<file path="src/rtl/ifetch_prefetch.sv">
// Prefetching instruction fetch unit: word requests to instruction memory, a small
// prefetch FIFO, and halfword realignment into 16-bit (C) or 32-bit instructions.
module ifetch_prefetch #(
  parameter logic [31:0] RESET_PC   = 32'h0000_0100,
  parameter int          FIFO_DEPTH = 4,
  parameter int          MAX_OUTST  = 4
) (
  input  logic        clk,
  input  logic        reset,
  input  logic        redirect,
  input  logic [31:0] redirect_pc,
  output logic        mem_req_valid,
  input  logic        mem_req_ready,
  output logic [31:0] mem_req_addr,
  input  logic        mem_resp_valid,
  input  logic [31:0] mem_resp_data,
  output logic        instr_valid,
  input  logic        instr_ready,
  output logic [31:0] instr,
  output logic [31:0] instr_pc,
  output logic        instr_is_c
);

  localparam int PW = (FIFO_DEPTH > 1) ? $clog2(FIFO_DEPTH) : 1;
  localparam int CW = PW + 1;
  localparam int OW = $clog2(MAX_OUTST + 1);

  if (FIFO_DEPTH < 2 || (FIFO_DEPTH & (FIFO_DEPTH - 1)) != 0) begin : g_bad_depth
    $error("ifetch_prefetch: FIFO_DEPTH must be a power of 2 and at least 2");
  end
  if (MAX_OUTST < 1) begin : g_bad_outst
    $error("ifetch_prefetch: MAX_OUTST must be at least 1");
  end

  logic [31:0]   fetch_addr;
  logic [31:0]   pc;
  logic [31:0]   fifo_mem [FIFO_DEPTH];
  logic [PW-1:0] rd_ptr, wr_ptr, rd_nxt;
  logic [CW-1:0] fifo_count;
  logic [OW-1:0] outstanding;
  logic [OW-1:0] discard;

  logic [31:0] h0;
  logic [15:0] h1_lo;
  logic [15:0] half;
  logic        is_c;
  logic        need_two;
  logic        fire, pop, push, drop, req_fire;
  logic [31:0] occupancy;
  logic        unused_bits;

  assign unused_bits = redirect_pc[0];

  always_comb begin
    rd_nxt   = rd_ptr + 1'b1;
    h0       = fifo_mem[rd_ptr];
    h1_lo    = fifo_mem[rd_nxt][15:0];
    half     = pc[1] ? h0[31:16] : h0[15:0];
    is_c     = (half[1:0] != 2'b11);
    need_two = pc[1] & ~is_c;
    instr_valid = need_two ? (fifo_count >= CW'(2)) : (fifo_count != '0);

    instr      = '0;
    instr_pc   = '0;
    instr_is_c = 1'b0;
    if (instr_valid) begin
      instr_pc   = pc;
      instr_is_c = is_c;
      if (is_c)       instr = {16'b0, half};
      else if (pc[1]) instr = {h1_lo, h0[31:16]};
      else            instr = h0;
    end
  end

  // Reservation: in-flight requests count against FIFO space so responses can't overflow it.
  always_comb begin
    occupancy     = 32'(fifo_count) + 32'(outstanding);
    mem_req_valid = ~reset & ~redirect & (discard == '0)
                  & (32'(outstanding) < 32'(MAX_OUTST))
                  & (occupancy < 32'(FIFO_DEPTH));
    mem_req_addr  = fetch_addr;
    req_fire      = mem_req_valid & mem_req_ready;
    drop          = mem_resp_valid & (discard != '0);
    push          = mem_resp_valid & (discard == '0);
    fire          = instr_valid & instr_ready & ~redirect;
    pop           = fire & (pc[1] | ~is_c);
  end

  always_ff @(posedge clk) begin
    if (reset) begin
      fetch_addr  <= {RESET_PC[31:2], 2'b00};
      pc          <= {RESET_PC[31:1], 1'b0};
      rd_ptr      <= '0;
      wr_ptr      <= '0;
      fifo_count  <= '0;
      outstanding <= '0;
      discard     <= '0;
    end else if (redirect) begin
      // Whatever is still in flight (less a response landing now) must be dropped on return.
      fetch_addr  <= {redirect_pc[31:2], 2'b00};
      pc          <= {redirect_pc[31:1], 1'b0};
      rd_ptr      <= '0;
      wr_ptr      <= '0;
      fifo_count  <= '0;
      outstanding <= '0;
      discard     <= discard + outstanding - OW'(mem_resp_valid);
    end else begin
      if (req_fire) fetch_addr <= fetch_addr + 32'd4;
      outstanding <= outstanding + OW'(req_fire) - OW'(push);
      if (drop) discard <= discard - 1'b1;
      if (push) wr_ptr <= wr_ptr + 1'b1;
      if (pop)  rd_ptr <= rd_ptr + 1'b1;
      fifo_count <= fifo_count + CW'(push) - CW'(pop);
      if (fire) pc <= pc + (is_c ? 32'd2 : 32'd4);
    end
  end

  always_ff @(posedge clk) begin
    if (!reset && !redirect && push) fifo_mem[wr_ptr] <= mem_resp_data;
  end

  always_ff @(posedge clk) begin
    if (!reset && !redirect && push && !pop) assert (fifo_count < CW'(FIFO_DEPTH));
  end

endmodule

</file>
<file path="config.mk">
export PLATFORM = asap7
export DESIGN_NAME = ifetch_prefetch
export DESIGN_NICKNAME = d
export VERILOG_FILES = /design/src/rtl/ifetch_prefetch.sv
export SDC_FILE = /design/constraint.sdc
export NUM_CORES = 1
export LEC_CHECK = 0
export BUFFER_PORTS_ARGS = -buffer_cell BUFx2_ASAP7_75t_R
export CAP_MARGIN = 10
export CORE_ASPECT_RATIO = 1.1
export CORE_MARGIN = 1
export CORE_UTILIZATION = 53
export CORNER = TC
export CTS_BUF_LIST = BUFx8_ASAP7_75t_R BUFx16f_ASAP7_75t_R
export DETAILED_ROUTE_END_ITERATION = 12
export PLACE_DENSITY = 0.78
export RECOVER_POWER = 50
export SYNTH_ARGS = -nofsm -noshare
export SYNTH_HDL_FRONTEND = slang
export SYNTH_SLANG_ARGS = --single-unit
</file>
<file path="constraint.sdc">
# times in ps, capacitances in fF
create_clock -name clk -period 460 [get_ports clk]
set_input_delay 69 -clock clk [delete_from_list [all_inputs] [get_ports clk]]
set_output_delay 69 -clock clk [all_outputs]
set_load 3 [all_outputs]
</file>
<file path="asap7_excerpts/config.mk">
# Some lines of asap7/config.mk
# The design's config.mk overrides what is set with ?=.
export DONT_USE_CELLS          = *x1p*_ASAP7* *xp*_ASAP7*
export DONT_USE_CELLS          += SDF* ICG*
export IO_PLACER_H             ?= M4
export IO_PLACER_V             ?= M5
export MIN_ROUTING_LAYER       ?= M2
export MIN_CLK_ROUTING_LAYER   ?= M4
export MAX_ROUTING_LAYER       ?= M7
</file>
<file path="asap7_excerpts/tech.lef">
# Some lines of asap7/lef/asap7_tech_1x_201209.lef
LAYER M1
  TYPE ROUTING ;
  DIRECTION VERTICAL ;
  PITCH 0.036 ;
  WIDTH 0.018 ;
END M1
LAYER M2
  TYPE ROUTING ;
  DIRECTION HORIZONTAL ;
  WIDTH 0.018 ;
  PITCH 0.045 0.036 ;
END M2
LAYER M3
  TYPE ROUTING ;
  DIRECTION VERTICAL ;
  PITCH 0.036 ;
  WIDTH 0.018 ;
END M3
LAYER M4
  TYPE ROUTING ;
  DIRECTION HORIZONTAL ;
  PITCH 0.048 ;
  WIDTH 0.024 ;
END M4
LAYER M5
  TYPE ROUTING ;
  DIRECTION VERTICAL ;
  PITCH 0.048 ;
  WIDTH 0.024 ;
END M5
LAYER M6
  TYPE ROUTING ;
  DIRECTION HORIZONTAL ;
  PITCH 0.064 ;
  WIDTH 0.032 ;
END M6
LAYER M7
  TYPE ROUTING ;
  DIRECTION VERTICAL ;
  PITCH 0.064 ;
  WIDTH 0.032 ;
  TYPE ROUTING ;
  DIRECTION VERTICAL ;
END M7
# Some lines of asap7/lef/asap7sc7p5t_28_R_1x_220121a.lef
SITE asap7sc7p5t
  CLASS CORE ;
  SIZE 0.054 BY 0.270 ;
END asap7sc7p5t
</file>
<file path="asap7_excerpts/setRC.tcl">
# Some lines of asap7/setRC.tcl
# kohm/um and fF/um, for estimates until the routed wires are extracted.
set_layer_rc -layer M2 -resistance 4.62311E-02 -capacitance 1.84542E-01
set_layer_rc -layer M3 -resistance 3.63251E-02 -capacitance 1.53955E-01
set_layer_rc -layer M4 -resistance 2.03083E-02 -capacitance 1.89434E-01
set_layer_rc -layer M5 -resistance 1.93005E-02 -capacitance 1.71593E-01
set_layer_rc -layer M6 -resistance 1.18619E-02 -capacitance 1.76146E-01
set_layer_rc -layer M7 -resistance 1.25311E-02 -capacitance 1.47030E-01
set_wire_rc -signal -resistance 3.23151E-02 -capacitance 1.73323E-01
set_wire_rc -clock -resistance 5.13971E-02 -capacitance 1.44549E-01
</file>
<file path="asap7_excerpts/cells.lib">
/* An excerpt, not the whole library; the values are those that the flow read. It holds, for a
   selection of cell families, the type with the most total area after synthesis (run 1). Some cells
   of the worst setup path after synthesis (run 1) are included. Delay tables are given for some
   arcs of that path, cut to the rows and columns near its slews and loads. Where several tables fit
   an arc's edges, the slowest sets its delay; tables that set no delay on this path are left out.
   The other tables are samples, cut to their first index points. Units and nominal conditions, the
   same in each file, are given once. Everything else is left out. */
/* asap7/lib/NLDM/asap7sc7p5t_AO_RVT_TT_nldm_211120.lib.gz */
library (asap7sc7p5t_AO_RVT_TT_nldm_211120) {
  delay_model : table_lookup;
  capacitive_load_unit (1,ff);
  leakage_power_unit : "1pW";
  time_unit : "1ps";
  voltage_unit : "1V";
  nom_temperature : 25;
  nom_voltage : 0.7;
  operating_conditions (PVT_0P7V_25C) {
    process : 1;
    temperature : 25;
    voltage : 0.7;
  }
  cell (AO21x1_ASAP7_75t_R) {
    area : 0.08748;
    leakage_power () {
      value : 121.333;
    }
    pin (Y) {
      direction : output;
      function : "(A1 * A2) + (B)";
      max_capacitance : 46.08;
    }
    pin (A1) {
      direction : input;
      capacitance : 0.556025;
      rise_capacitance : 0.556025;
      fall_capacitance : 0.547479;
    }
    pin (A2) {
      direction : input;
      capacitance : 0.57002;
      rise_capacitance : 0.57002;
      fall_capacitance : 0.56961;
    }
    pin (B) {
      direction : input;
      capacitance : 0.570737;
      rise_capacitance : 0.56451;
      fall_capacitance : 0.570737;
    }
  }
}
/* asap7/lib/NLDM/asap7sc7p5t_INVBUF_RVT_TT_nldm_220122.lib.gz */
library (asap7sc7p5t_INVBUF_RVT_TT_nldm_211120) {
  lu_table_template (delay_template_7x7_x1) {
    variable_1 : input_net_transition;
    variable_2 : total_output_net_capacitance;
  }
  cell (INVx1_ASAP7_75t_R) {
    area : 0.04374;
    pin (Y) {
      direction : output;
      function : "!A";
      max_capacitance : 46.08;
      timing () {
        related_pin : "A";
        timing_sense : negative_unate;
        timing_type : combinational;
        cell_fall (delay_template_7x7_x1) {
          index_1 ("40, 80");
          index_2 ("2.88, 5.76");
          values ( \
            "24.5832, 35.049", \
            "33.1966, 47.1425" \
          );
        }
      }
    }
    pin (A) {
      direction : input;
      capacitance : 0.619928;
      rise_capacitance : 0.619928;
      fall_capacitance : 0.619647;
    }
  }
}
/* asap7/lib/NLDM/asap7sc7p5t_OA_RVT_TT_nldm_211120.lib.gz */
library (asap7sc7p5t_OA_RVT_TT_nldm_211120) {
  lu_table_template (delay_template_7x7_x1) {
    variable_1 : input_net_transition;
    variable_2 : total_output_net_capacitance;
  }
  cell (OA211x2_ASAP7_75t_R) {
    area : 0.11664;
    leakage_power () {
      value : 158.446;
    }
    pin (Y) {
      direction : output;
      function : "(A1 * B * C) + (A2 * B * C)";
      max_capacitance : 92.16;
      timing () {
        related_pin : "C";
        timing_sense : positive_unate;
        timing_type : combinational;
        when : "(A1 * A2 * B)";
        cell_fall (delay_template_7x7_x1) {
          index_1 ("10, 20, 40");
          index_2 ("1.44, 2.88, 5.76");
          values ( \
            "38.6479, 42.7264, 49.1665", \
            "42.104, 46.1781, 52.5883", \
            "49.774, 53.8421, 60.2916" \
          );
        }
      }
    }
    pin (A1) {
      direction : input;
      capacitance : 0.488092;
      rise_capacitance : 0.483123;
      fall_capacitance : 0.488092;
    }
    pin (A2) {
      direction : input;
      capacitance : 0.516908;
      rise_capacitance : 0.516651;
      fall_capacitance : 0.516908;
    }
    pin (B) {
      direction : input;
      capacitance : 0.393812;
      rise_capacitance : 0.393812;
      fall_capacitance : 0.387549;
    }
    pin (C) {
      direction : input;
      capacitance : 0.404454;
      rise_capacitance : 0.404454;
      fall_capacitance : 0.395856;
    }
  }
}
/* asap7/lib/NLDM/asap7sc7p5t_SEQ_RVT_TT_nldm_220123.lib */
library (asap7sc7p5t_SEQ_RVT_TT_nldm_220123) {
  lu_table_template (delay_template_7x7) {
    variable_1 : input_net_transition;
    variable_2 : total_output_net_capacitance;
  }
  power_lut_template (passive_power_template_7x1) {
    variable_1 : input_transition_time;
  }
  cell (DFFHQNx1_ASAP7_75t_R) {
    area : 0.2916;
    leakage_power () {
      value : 229.737;
    }
    pin (QN) {
      direction : output;
      function : "IQN";
      max_capacitance : 46.08;
      timing () {
        related_pin : "CLK";
        timing_sense : non_unate;
        timing_type : rising_edge;
        cell_rise (delay_template_7x7) {
          index_1 ("5, 10");
          index_2 ("2.88, 5.76");
          values ( \
            "59.6949, 73.0025", \
            "61.4278, 74.7336" \
          );
        }
      }
    }
    pin (CLK) {
      direction : input;
      capacitance : 0.474736;
      rise_capacitance : 0.474467;
      fall_capacitance : 0.474736;
      internal_power () {
        when : "(!D * !QN)";
        fall_power (passive_power_template_7x1) {
          index_1 ("5, 10");
          values ( \
            "0.573837, 0.570405" \
          );
        }
      }
    }
    pin (D) {
      direction : input;
      capacitance : 0.558822;
      rise_capacitance : 0.558822;
      fall_capacitance : 0.555706;
    }
    ff (IQN,IQNN) {
      clocked_on : "CLK";
      next_state : "!D";
    }
  }
}
/* asap7/lib/NLDM/asap7sc7p5t_SIMPLE_RVT_TT_nldm_211120.lib.gz */
library (asap7sc7p5t_SIMPLE_RVT_TT_nldm_211120) {
  lu_table_template (delay_template_7x7_x1) {
    variable_1 : input_net_transition;
    variable_2 : total_output_net_capacitance;
  }
  power_lut_template (power_template_7x7_x1) {
    variable_1 : input_transition_time;
    variable_2 : total_output_net_capacitance;
  }
  cell (AND4x1_ASAP7_75t_R) {
    area : 0.10206;
    pin (Y) {
      direction : output;
      function : "(A * B * C * D)";
      max_capacitance : 46.08;
      timing () {
        related_pin : "C";
        timing_sense : positive_unate;
        timing_type : combinational;
        cell_rise (delay_template_7x7_x1) {
          index_1 ("10, 20, 40");
          index_2 ("0.72, 1.44");
          values ( \
            "30.149, 34.2981", \
            "31.9729, 36.1195", \
            "35.315, 39.5005" \
          );
        }
      }
    }
    pin (A) {
      direction : input;
      capacitance : 0.59462;
      rise_capacitance : 0.593463;
      fall_capacitance : 0.59462;
    }
    pin (B) {
      direction : input;
      capacitance : 0.552521;
      rise_capacitance : 0.552521;
      fall_capacitance : 0.541169;
    }
    pin (C) {
      direction : input;
      capacitance : 0.549304;
      rise_capacitance : 0.549304;
      fall_capacitance : 0.53609;
    }
    pin (D) {
      direction : input;
      capacitance : 0.567779;
      rise_capacitance : 0.567779;
      fall_capacitance : 0.554802;
    }
  }
  cell (NOR2x1_ASAP7_75t_R) {
    area : 0.08748;
    leakage_power () {
      value : 82.0628;
    }
    pin (Y) {
      direction : output;
      function : "(!A * !B)";
      max_capacitance : 46.08;
      internal_power () {
        related_pin : "B";
        rise_power (power_template_7x7_x1) {
          index_1 ("5, 10");
          index_2 ("0.72, 1.44");
          values ( \
            "0.228081, 0.232551", \
            "0.22085, 0.227728" \
          );
        }
      }
    }
    pin (A) {
      direction : input;
      capacitance : 1.00136;
      rise_capacitance : 0.963743;
      fall_capacitance : 1.00136;
    }
    pin (B) {
      direction : input;
      capacitance : 1.01718;
      rise_capacitance : 1.01718;
      fall_capacitance : 1.01471;
    }
  }
  cell (OR3x1_ASAP7_75t_R) {
    area : 0.08748;
    pin (Y) {
      direction : output;
      function : "(A) + (B) + (C)";
      max_capacitance : 46.08;
      timing () {
        related_pin : "B";
        timing_sense : positive_unate;
        timing_type : combinational;
        cell_fall (delay_template_7x7_x1) {
          index_1 ("10, 20");
          index_2 ("0.72, 1.44, 2.88, 5.76");
          values ( \
            "28.5706, 32.1562, 38.094, 48.3869", \
            "30.9661, 34.5532, 40.4876, 50.7821" \
          );
        }
      }
    }
    pin (A) {
      direction : input;
      capacitance : 0.591509;
      rise_capacitance : 0.591509;
      fall_capacitance : 0.589412;
    }
    pin (B) {
      direction : input;
      capacitance : 0.553062;
      rise_capacitance : 0.541743;
      fall_capacitance : 0.553062;
    }
    pin (C) {
      direction : input;
      capacitance : 0.553348;
      rise_capacitance : 0.540973;
      fall_capacitance : 0.553348;
    }
  }
}
</file>
Use of the excerpt's cells after synthesis (run 1)
{"cell": "DFFHQNx1", "count": 204, "total_area_um2": 59.486}
{"cell": "NOR2x1", "count": 151, "total_area_um2": 13.209}
{"cell": "AO21x1", "count": 140, "total_area_um2": 12.247}
{"cell": "OA211x2", "count": 101, "total_area_um2": 11.781}
{"cell": "OR3x1", "count": 92, "total_area_um2": 8.048}
{"cell": "INVx1", "count": 115, "total_area_um2": 5.030}
{"cell": "AND4x1", "count": 13, "total_area_um2": 1.327}
{"cell": "types not in the excerpt (29)", "count": 565, "total_area_um2": 56.672}
{"cell": "total", "count": 1381, "total_area_um2": 167.801}

Worst setup path after synthesis (run 1), arc by arc
No wires, ideal clock.
{"block": "synth_launch", "path_kind": "reg-to-reg", "launch_clk_at_ps": 0.0}
{"cell": "DFFHQNx1", "arc": "CLK to QN", "edges": "rise to rise", "input_slew_ps": 0.0, "load_cap_fF": 4.07, "arc_delay_ps": 63.4}
{"cell": "INVx1", "arc": "A to Y", "edges": "rise to fall", "input_slew_ps": 46.9, "load_cap_fF": 4.17, "arc_delay_ps": 31.0}
{"cell": "OA211x2", "arc": "C to Y", "edges": "fall to fall", "input_slew_ps": 37.0, "load_cap_fF": 1.11, "arc_delay_ps": 47.7}
{"cell": "OR3x1", "arc": "B to Y", "edges": "fall to fall", "input_slew_ps": 14.5, "load_cap_fF": 2.11, "arc_delay_ps": 36.0}
{"cell": "AO31x2", "arc": "A2 to Y", "edges": "fall to fall", "input_slew_ps": 21.6, "load_cap_fF": 1.95, "arc_delay_ps": 24.5}
{"cell": "AND2x2", "arc": "B to Y", "edges": "fall to fall", "input_slew_ps": 11.1, "load_cap_fF": 8.83, "arc_delay_ps": 34.7}
{"cell": "INVx2", "arc": "A to Y", "edges": "fall to rise", "input_slew_ps": 33.9, "load_cap_fF": 4.56, "arc_delay_ps": 22.7}
{"cell": "AND4x1", "arc": "C to Y", "edges": "rise to rise", "input_slew_ps": 27.4, "load_cap_fF": 0.53, "arc_delay_ps": 32.1}
{"cell": "BUFx2", "arc": "A to Y", "edges": "rise to rise", "input_slew_ps": 13.3, "load_cap_fF": 6.17, "arc_delay_ps": 30.3}
{"cell": "OR2x2", "arc": "A to Y", "edges": "rise to rise", "input_slew_ps": 30.7, "load_cap_fF": 0.96, "arc_delay_ps": 25.9}
{"cell": "AOI21x1", "arc": "A2 to Y", "edges": "rise to fall", "input_slew_ps": 10.3, "load_cap_fF": 1.49, "arc_delay_ps": 11.4}
{"cell": "FAx1", "arc": "CI to CON", "edges": "fall to rise", "input_slew_ps": 21.1, "load_cap_fF": 0.94, "arc_delay_ps": 25.2}
{"cell": "XNOR2x2", "arc": "B to Y", "edges": "rise to fall", "input_slew_ps": 42.4, "load_cap_fF": 0.84, "arc_delay_ps": 41.0}
{"cell": "XNOR2x2", "arc": "B to Y", "edges": "fall to rise", "input_slew_ps": 10.1, "load_cap_fF": 0.53, "arc_delay_ps": 27.7}
{"cell": "AND2x2", "arc": "B to Y", "edges": "rise to rise", "input_slew_ps": 9.5, "load_cap_fF": 0.56, "arc_delay_ps": 18.7}
{"block": "synth_path_end", "t_arrival_ps": 472.3, "required_ps": 442.8, "setup_slack_ps": -29.5}

==> results.sh, run 1 <==
export IMPL_status="complete, but fails checks"
export IMPL_violations="slew limit, setup timing"
export IMPL_tightest_slew_ps=353
export IMPL_whs_ps=11.0
export IMPL_clk_pin_slew_ps=16
export IMPL_setup_slack_ps=-8.82
export IMPL_dp_cells=1621
export IMPL_finClkSkew_ps=5.42
export IMPL_grt_usage_pct=11.5
export IMPL_max_cap_violations=0
export IMPL_cpMostUsedCell="AND2x4"
export IMPL_htreeDepth=1
export IMPL_peakVddDrop_v=0.00280
export IMPL_ys_seq_area_share_pct=35.5
export IMPL_num_rows=68
export IMPL_syn_area_per_cell_sq_um=0.122
export IMPL_drive_gt1_share_pct=35.6
export IMPL_critPathBufInv=3
export IMPL_syn_area_sq_um=168
export IMPL_drt_wl_total_um=3850
export IMPL_slowest_stage="DFFHQNx3"
export IMPL_cts_tree="built"
export IMPL_critPathKind="flop to output pin"
export IMPL_grt_overflow=0
export IMPL_synth_area_leaders="DFFHQNx1 35%, NOR2x1 7.9%, AO21x1 7.3%, OA211x2 7.0%, NAND2x1 6.6%"
export IMPL_endpoint_kind="output pin"
export IMPL_synth_seq_cells=204
export IMPL_holdCritPathClass="primary input to flop"
export IMPL_numCtsBuffers=24
export IMPL_cts_path_max_buffers=3
export IMPL_rr_worst_depth=14
export IMPL_yosys_warnings=1
export IMPL_critPathTopFamily="simple AND/OR/NAND/NOR gates"
export IMPL_avgViaCountPerCell=7.63
export IMPL_grt_pass1_wl_um=5880
export IMPL_critPathArrivalTime_ps=400
export IMPL_final_setup_viol_count=30
export IMPL_critPathLaunchType="flop"
export IMPL_hold_violations=0
export IMPL_rsz0062_at_grt="yes"
export IMPL_cts_hold_buffers=0
export IMPL_drtIter0Drc=292
export IMPL_cp_endpoint="instr[17]"
export IMPL_clk_latency_ps=81
export IMPL_max_clock_freq_mhz=2130
export IMPL_synth_cell_types=36
export IMPL_cp_num_cells=10
export IMPL_crit_required_ps=391
export IMPL_grt_pass1_vias=11561
export IMPL_firstDrtPassIters=4
export IMPL_antenna_left=0
export IMPL_routed_via_count=12783
export IMPL_r2r_slack_ps=9
export IMPL_pin_count=169
export IMPL_synthFlopType="DFFHQNx1"
export IMPL_synth_top_area_share_pct=35.5
export IMPL_start_util_pct=54.1
export IMPL_cts_root_buf="BUFx8"
export IMPL_grt_max_degree=70
export IMPL_core_sq_um=310
export IMPL_gp_congestion=0.565
export IMPL_post_route_min_period_ps=469
export IMPL_slew_headroom_pct=-10.3
export IMPL_synth_area_leader_cell="DFFHQNx1"
export IMPL_die_w_um=19.0
export IMPL_antenna_cells=0
export IMPL_detail_route_wl_per_cell_um=2.30
export IMPL_cp_max_fo=8
export IMPL_portBuffers=164
export IMPL_crit_chain="BUFx6f > NAND2x1 > OA211x2 > OR3x1 > AO31x2 > AND2x4 > INVx6 > AND2x4 > AND3x1 > BUFx3"
export IMPL_dp_hpwl_um=2630
export IMPL_synth_async_sr_flop_share_pct=0
export IMPL_synth_most_common_cell="DFFHQNx1"
export IMPL_dieArea_sq_um=392
export IMPL_drv_slew=136
export IMPL_slowest_delay_ps=68
export IMPL_r2r_end="fifo_count[2]$_SDFF_PP0_"
export IMPL_p_leak_nw=184
export IMPL_nets=1594
export IMPL_die_h_um=20.7
export IMPL_finalNonFillerCells=1675
export IMPL_cts_sinks=204
export IMPL_syn_inst=1381
export IMPL_post_route_period_util_pct=102
export IMPL_power_density_mw_per_mm2=9280
export IMPL_yosys_top_cells_count="204 x DFFHQNx1, 151 x NOR2x1, 140 x AO21x1"
export IMPL_drc=0
export IMPL_area_delta_synth_final_pct=13.2
area by class of cell:
class,instances,area [sq um]
Clock buffer,32,5.60
Clock inverter,12,0.612
Fill cell,1628,120
Inverter,117,5.22
Multi-Input combinational cell,958,96.1
Sequential cell,204,59.5
Tap cell,136,3.97
Tie cell,3,0.131
Timing Repair Buffer,213,18.8
cells in the final DEF, fill, tap and decap left out, types with 10 or more instances in the layout:
cell type,instances
BUFx2,138
XNOR2x2,30
AO21x1,140
NAND2x1,127
DFFHQNx1,203
AND2x2,51
OR2x2,30
AO22x1,10
OA211x2,101
INVx1,121
BUFx3,38
OR3x1,92
OR4x1,21
AOI21x1,20
OAI21x1,27
BUFx8,32
AND3x1,16
BUFx6f,34
AO32x1,14
NOR2x1,151
OA21x2,68
AND4x1,12
stage by stage:
step / setup TNS (ps) / power [W] / utilization (%) / instance area, sq um / worst slack [ps]
finish: -118 / 0.00176 / 61.2 / 190 / -8.82
global route: -605 / 0.00181 / 61.2 / 190 / -18.3
CTS: -78.0 / 0.00176 / 61.1 / 190 / -6.64
detailed placement: 0 / 0.00133 / 58.1 / 180 / 0.471
global placement: 0 / 0.00132 / 58.1 / 180 / 4.86
floorplan: 0 / 0.00125 / - / 168 / 1.20
report_power, final:
group / internal, W / switching [W] / total [W] / leakage, nW
registers: 0.000706 / 0.000100 / 0.000806 / 45.2
clock network: 0.000240 / 0.000188 / 0.000428 / 8.10
logic: 0.000302 / 0.000228 / 0.000529 / 131
total: 0.00125 / 0.000516 / 0.00176 / 184
worst register-to-register path: cells and delay by family (launching register included):
family,cells,stage delay [ps]
compound gates,3,74
fa+ha+maj,1,27
simple gates,6,163
flops,1,68
buf+inv,2,36
xor+xnor,2,69
per-layer routing:
metal  vias to the layer above  routed length, um  track usage (%)
M1                        5002                  -                -
M2                        6795               1390             26.2
M3                         870               1860             23.7
M4                         116                457             2.84
M5                           0                135             2.76
M6                           0                  0                0
M7                           -                  0                0
cell families (layout without fill, tap and decap cells):
group           Yosys count  count (layout)  share of synthesized area [%]
flops                   204             204                           35.5
simple gates            518             519                           27.7
compound gates          405             405                           26.0
other cells               1               3                         0.0261
fa+ha+maj                 3               3                          0.365
buf+inv                 219             374                           7.50
xor+xnor                 31              31                           2.96
what timing repair did:
item	4_1_cts	5_1_grt
pin swaps	26	9
endpoints found under the setup margin	60	65
resized for setup	69	18
setup buffers	8	1
cloned	1	0
worst min path at each step:
stage / from / end / slack [ps] / depth (start not counted)
finish: redirect_pc[16] / pc[16]$_SDFFE_PP0P_ / 11 / 2
global route: redirect_pc[16] / pc[16]$_SDFFE_PP0P_ / 7 / 2
CTS: redirect_pc[21] / mem_req_addr[21]$_SDFFE_PP0P_ / 9 / 2
detailed placement: fifo_mem[3][22]$_DFFE_PP_ / fifo_mem[3][22]$_DFFE_PP_ / 65 / 2
global placement: fifo_mem[3][21]$_DFFE_PP_ / fifo_mem[3][21]$_DFFE_PP_ / 66 / 2
floorplan: fifo_mem[3][11]$_DFFE_PP_ / fifo_mem[3][11]$_DFFE_PP_ / 64 / 2
flip-flops by register name (all words and copies together) (netlist names), named ones only:
signal / cells
outstanding: 3
mem_req_addr: 30
rd_ptr: 2
discard: 3
pc: 31
wr_ptr: 2
fifo_mem: 128
fifo_count: 3
(Power assumes the default switching activity.)
==> run 2, diff against run 1 <==
--- a/config.mk
+++ b/config.mk
@@ -13,6 +13,7 @@
 export CORNER = TC
 export CTS_BUF_LIST = BUFx8_ASAP7_75t_R BUFx16f_ASAP7_75t_R
 export DETAILED_ROUTE_END_ITERATION = 12
+export GPL_TIMING_DRIVEN = 0
 export PLACE_DENSITY = 0.78
 export RECOVER_POWER = 50
 export SYNTH_ARGS = -nofsm -noshare
==> results.sh, run 2 (same netlist as run 1, synthesis figures left out) <==
export IMPL_place_area_sq_um=184
export IMPL_hold_violations=0
export IMPL_dp_cells=1682
export IMPL_top_register="fifo_mem"
export IMPL_globalRoutem2Util_pct=30.2
export IMPL_die_h_um=20.7
export IMPL_antenna_left=0
export IMPL_fin_setup_tns_ps=-458
export IMPL_core_sq_um=310
export IMPL_status="complete, but fails checks"
export IMPL_fin_total_pwr_w=0.00178
export IMPL_setup_slack_ps=-19.0
export IMPL_dp_hpwl_um=3270
export IMPL_numCtsBuffers=25
export IMPL_dieArea_sq_um=392
export IMPL_gp_congestion=0.624
export IMPL_grt_busiest_layer="M2"
export IMPL_start_util_pct=54.1
export IMPL_cp_max_fo=5
export IMPL_detail_route_wl_per_cell_um=2.64
export IMPL_power_density_mw_per_mm2=9120
export IMPL_grt_max_degree=13
export IMPL_whs_ps=9.62
export IMPL_critPathLaunchType="flop"
export IMPL_pin_count=169
export IMPL_cts_path_max_buffers=3
export IMPL_slew_headroom_pct=74.0
export IMPL_cts_root_buf="BUFx8"
export IMPL_gr_usage_m4_pct=3.09
export IMPL_drv_slew=0
export IMPL_critPathArrivalTime_ps=410
export IMPL_clk_latency_ps=85
export IMPL_nets=1662
export IMPL_drtIter0Drc=343
export IMPL_routed_via_count=13867
export IMPL_firstDrtPassIters=4
export IMPL_rr_worst_depth=8
export IMPL_cts_sinks=204
export IMPL_layout_commonest_cell="BUFx2"
export IMPL_cts_tree="built"
export IMPL_hold_path_depth=2
export IMPL_final_cell_mix="212 x BUFx2, 203 x DFFHQNx1, 148 x NOR2x1"
export IMPL_m3_usage_pct=28.6
export IMPL_finClkSkew_ps=7.67
export IMPL_grt_pass1_wl_um=6720
export IMPL_tightest_slew_ps=83.3
export IMPL_avgViaCountPerCell=7.98
export IMPL_grt_overflow=0
export IMPL_max_cap_violations=0
export IMPL_fin_area_sq_um=196
export IMPL_num_rows=68
export IMPL_htreeDepth=1
export IMPL_portBuffers=163
export IMPL_endpoint_kind="output pin"
export IMPL_violations="setup timing"
export IMPL_clk_pin_slew_ps=16
export IMPL_drive_gt1_share_pct=38.5
export IMPL_drc=0
export IMPL_max_clock_freq_mhz=2090
export IMPL_post_route_min_period_ps=479
export IMPL_rsz0062_at_grt="yes"
export IMPL_die_w_um=19.0
export IMPL_drt_wl_total_um=4580
export IMPL_holdCritPathClass="primary input to flop"
export IMPL_antenna_cells=0
export IMPL_grt_usage_pct=13.5
export IMPL_peakVddDrop_v=0.00271
export IMPL_largest_reg_flops=128
export IMPL_finalNonFillerCells=1737
export IMPL_area_delta_synth_final_pct=16.5
export IMPL_grt_pass1_vias=12343
export IMPL_final_setup_viol_count=47
export IMPL_crit_required_ps=391
export IMPL_p_leak_nw=195
export IMPL_post_route_period_util_pct=104
export IMPL_critPathKind="flop to output pin"
run 2: cell count changes in the layout (fill, tap and decap cells not counted), sizes merged:
cell,previous run,this run
INV,129,126
BUF,245,311
AND2,54,53
run 2: worst paths after layout:
check,startpoint,end,slack [ps]
worst min-delay path,redirect_pc[1],pc[1]$_SDFFE_PP0P_,10
worst max-delay path,flop,instr[24],-19
worst max register to register,mem_req_addr[5]$_SDFFE_PP0P_,mem_req_addr[31]$_SDFFE_PP0P_,5
worst min register to register,fifo_mem[3][6]$_DFFE_PP_,fifo_mem[3][6]$_DFFE_PP_,66
run 2: layout make-up:
cell class	count	area, sq um
Tie cell	3	0.131
Fill cell	1553	115
Clock inverter	8	0.408
Sequential cell	204	59.5
Inverter	117	5.23
Timing Repair inverter	1	0.0583
Multi-Input combinational cell	957	96.2
Clock buffer	31	5.57
Tap cell	136	3.97
Timing Repair Buffer	178	16.1
Buffer	102	8.44
run 2: metal layers:
layer  wire length, um  part of all wire [%]
M7                   0                     0
M6                   0                     0
M5                 159                   3.5
M4                 626                    14
M3                2270                    50
M2                1520                    33
run 2: stage by stage:
step | worst slack (ps) | utilization (%)
after global placement | -28.4 | 59.2
after CTS | -16.5 | 62.2
after floorplan | 1.20 | -
after global routing | -27.3 | 63.0
final | -19.0 | 63.0
after detailed placement | -33.9 | 59.2
run 2: critical path: stages (launching register included):
cell,delay [ps]
DFFHQNx1,49
BUFx3,27
BUFx6f,20
NAND2x1,9
OA211x2,32
OA21x2,24
AO31x2,23
AND2x4,24
INVx5,10
AND2x4,24
BUFx6f,21
OA211x2,38
BUFx6f,20
run 2: where the power goes:
group	switching (W)	leakage (nW)	internal, W
Sequential	0.000101	45.2	0.000707
Clock	0.000190	7.98	0.000238
Combinational	0.000240	141	0.000308
Total	0.000530	195	0.00125
run 2: what timing repair did:
| action | in CTS | in global routing |
|---|---|---|
| hold endpoints to repair | 0 | 0 |
| pin swaps | 20 | 17 |
| gates resized for setup | 66 | 59 |
| gates cloned | 3 | 1 |
| endpoints found under the setup margin | 59 | 59 |
| hold buffers | 0 | 0 |
| setup buffers | 9 | 3 |
==> run 3, diff against run 2 <==
--- a/config.mk
+++ b/config.mk
@@ -9,12 +9,12 @@
 export CAP_MARGIN = 10
 export CORE_ASPECT_RATIO = 1.1
 export CORE_MARGIN = 1
-export CORE_UTILIZATION = 53
+export CORE_UTILIZATION = 28
 export CORNER = TC
 export CTS_BUF_LIST = BUFx8_ASAP7_75t_R BUFx16f_ASAP7_75t_R
 export DETAILED_ROUTE_END_ITERATION = 12
 export GPL_TIMING_DRIVEN = 0
-export PLACE_DENSITY = 0.78
+export PLACE_DENSITY = 0.48
 export RECOVER_POWER = 50
 export SYNTH_ARGS = -nofsm -noshare
 export SYNTH_HDL_FRONTEND = slang
==> results.sh, run 3 (same netlist as run 1, synthesis figures left out) <==
export IMPL_status="complete, but fails checks"
export IMPL_violations="setup timing"
export IMPL_dieArea_sq_um=701
export IMPL_setup_slack_ps=-23.3
export IMPL_cts_path_max_buffers=3
export IMPL_holdCritPathClass="primary input to flop"
export IMPL_max_clock_freq_mhz=2070
export IMPL_layout_commonest_cell="DFFHQNx1"
export IMPL_m3_usage_pct=19.0
export IMPL_rr_worst_depth=16
export IMPL_grt_pass1_wl_um=7700
export IMPL_globalRoutem2Util_pct=21.4
export IMPL_critPathLaunchType="flop"
export IMPL_numCtsBuffers=15
export IMPL_critPathTopFamily="compound AO/OA/AOI/OAI gates"
export IMPL_grt_usage_pct=9.02
export IMPL_grt_pass1_vias=12121
export IMPL_start_util_pct=28.4
export IMPL_cp_num_cells=12
export IMPL_drv_slew=0
export IMPL_drive_gt1_share_pct=39.3
export IMPL_crit_chain="BUFx3 > BUFx6f > NAND2x1 > OA211x2 > OA21x2 > AO31x2 > AND2x6 > INVx6 > AND2x4 > BUFx12f > OA211x2 > BUFx6f"
export IMPL_area_delta_synth_final_pct=19.2
export IMPL_p_leak_nw=203
export IMPL_cp_endpoint="instr[28]"
export IMPL_dp_cells=1734
export IMPL_cts_hold_buffers=0
export IMPL_die_w_um=25.3
export IMPL_cts_root_buf="BUFx8"
export IMPL_antenna_left=0
export IMPL_grt_max_degree=22
export IMPL_finClkSkew_ps=9.19
export IMPL_cts_sinks=204
export IMPL_cp_max_fo=10
export IMPL_slew_headroom_pct=72.7
export IMPL_slowest_delay_ps=49
export IMPL_clk_latency_ps=87
export IMPL_rsz0062_at_grt="yes"
export IMPL_drtIter0Drc=275
export IMPL_drt_wl_total_um=5440
export IMPL_nets=1657
export IMPL_pin_count=169
export IMPL_r2r_end="fifo_count[2]$_SDFF_PP0_"
export IMPL_htreeDepth=1
export IMPL_die_h_um=27.7
export IMPL_portBuffers=163
export IMPL_drc=0
export IMPL_avgViaCountPerCell=7.68
export IMPL_max_cap_violations=0
export IMPL_cts_tree="built"
export IMPL_top_register="fifo_mem"
export IMPL_dp_hpwl_um=4000
export IMPL_peakVddDrop_v=0.00267
export IMPL_critPathArrivalTime_ps=414
export IMPL_endpoint_kind="output pin"
export IMPL_filler_cell_count=2943
export IMPL_clk_pin_slew_ps=17
export IMPL_power_density_mw_per_mm2=9220
export IMPL_slowest_stage="DFFHQNx1"
export IMPL_num_rows=94
export IMPL_detail_route_wl_per_cell_um=3.05
export IMPL_post_route_period_util_pct=105
export IMPL_critPathBufInv=5
export IMPL_critPathKind="flop to output pin"
export IMPL_final_cell_mix="203 x DFFHQNx1, 195 x BUFx2, 139 x AO21x1"
export IMPL_antenna_cells=0
export IMPL_r2r_slack_ps=-9
export IMPL_grt_busiest_layer="M2"
export IMPL_final_setup_viol_count=63
export IMPL_fin_setup_tns_ps=-854
export IMPL_firstDrtPassIters=4
export IMPL_finalNonFillerCells=1781
export IMPL_gr_usage_m4_pct=1.66
export IMPL_gp_congestion=0.578
export IMPL_grt_overflow=0
export IMPL_routed_via_count=13672
export IMPL_hold_violations=0
export IMPL_tightest_slew_ps=87.3
export IMPL_largest_reg_flops=128
export IMPL_post_route_min_period_ps=483
export IMPL_crit_required_ps=391
export IMPL_core_sq_um=591
run 3: what timing repair did:
item                       in CTS  in global routing
pin swaps                      25                 13
cloned                          3                  0
hold endpoints to repair        0                  0
setup endpoints to repair      60                 67
resized for setup             144                 32
setup buffers                  14                  5
run 3: area by class of cell:
type / instances / area, sq um / share of cell area [%]
Buffer: 101 / 8.79 / 4.39
Clock buffer: 20 / 5.54 / 2.77
Clock inverter: 6 / 0.598 / 0.299
Inverter: 117 / 5.23 / 2.62
Multi-Input combinational cell: 957 / 97.0 / 48.5
Sequential cell: 204 / 59.5 / 29.7
Tap cell: 188 / 5.48 / 2.74
Tie cell: 3 / 0.131 / 0.0656
Timing Repair Buffer: 184 / 17.7 / 8.83
Timing Repair inverter: 1 / 0.0875 / 0.0437
run 3: stage by stage:
step / cell area, sq um / hold WS, ps / power [W] / util [%] / worst slack, ps
floorplan: 168 / 64.3 / 0.00125 / - / 1.20
global placement: 185 / 65.6 / 0.00135 / 31.4 / -44.1
detailed placement: 185 / 65.6 / 0.00135 / 31.4 / -46.9
CTS: 198 / 2.06 / 0.00184 / 33.5 / -22.9
global route: 200 / 2.19 / 0.00190 / 33.9 / -36.3
finish: 200 / 6.30 / 0.00184 / 33.9 / -23.3
run 3: power by group:
part | switching [W] | total (W) | internal, W
sequential | 0.000101 | 0.000807 | 0.000706
clock | 0.000217 | 0.000477 | 0.000260
combinational | 0.000245 | 0.000560 | 0.000314
run 3: how the worst min path moves through the flow:
stage	slack (ps)	to	start	depth (start not counted)
finish	6	mem_req_addr[21]$_SDFFE_PP0P_	redirect_pc[21]	2
global route	2	mem_req_addr[21]$_SDFFE_PP0P_	redirect_pc[21]	2
CTS	2	mem_req_addr[21]$_SDFFE_PP0P_	redirect_pc[21]	2
detailed placement	66	fifo_mem[3][20]$_DFFE_PP_	fifo_mem[3][20]$_DFFE_PP_	2
global placement	66	fifo_mem[3][18]$_DFFE_PP_	fifo_mem[3][18]$_DFFE_PP_	2
floorplan	64	fifo_mem[3][11]$_DFFE_PP_	fifo_mem[3][11]$_DFFE_PP_	2
run 3: metal layers:
metal	part of all wire (%)	routed length [um]	vias to the layer above
M6	0	0	0
M3	49	2670	717
M2	41	2240	7750
M5	2.1	112	0
M4	7.6	412	87
M1	-	-	5118
M7	0	0	-
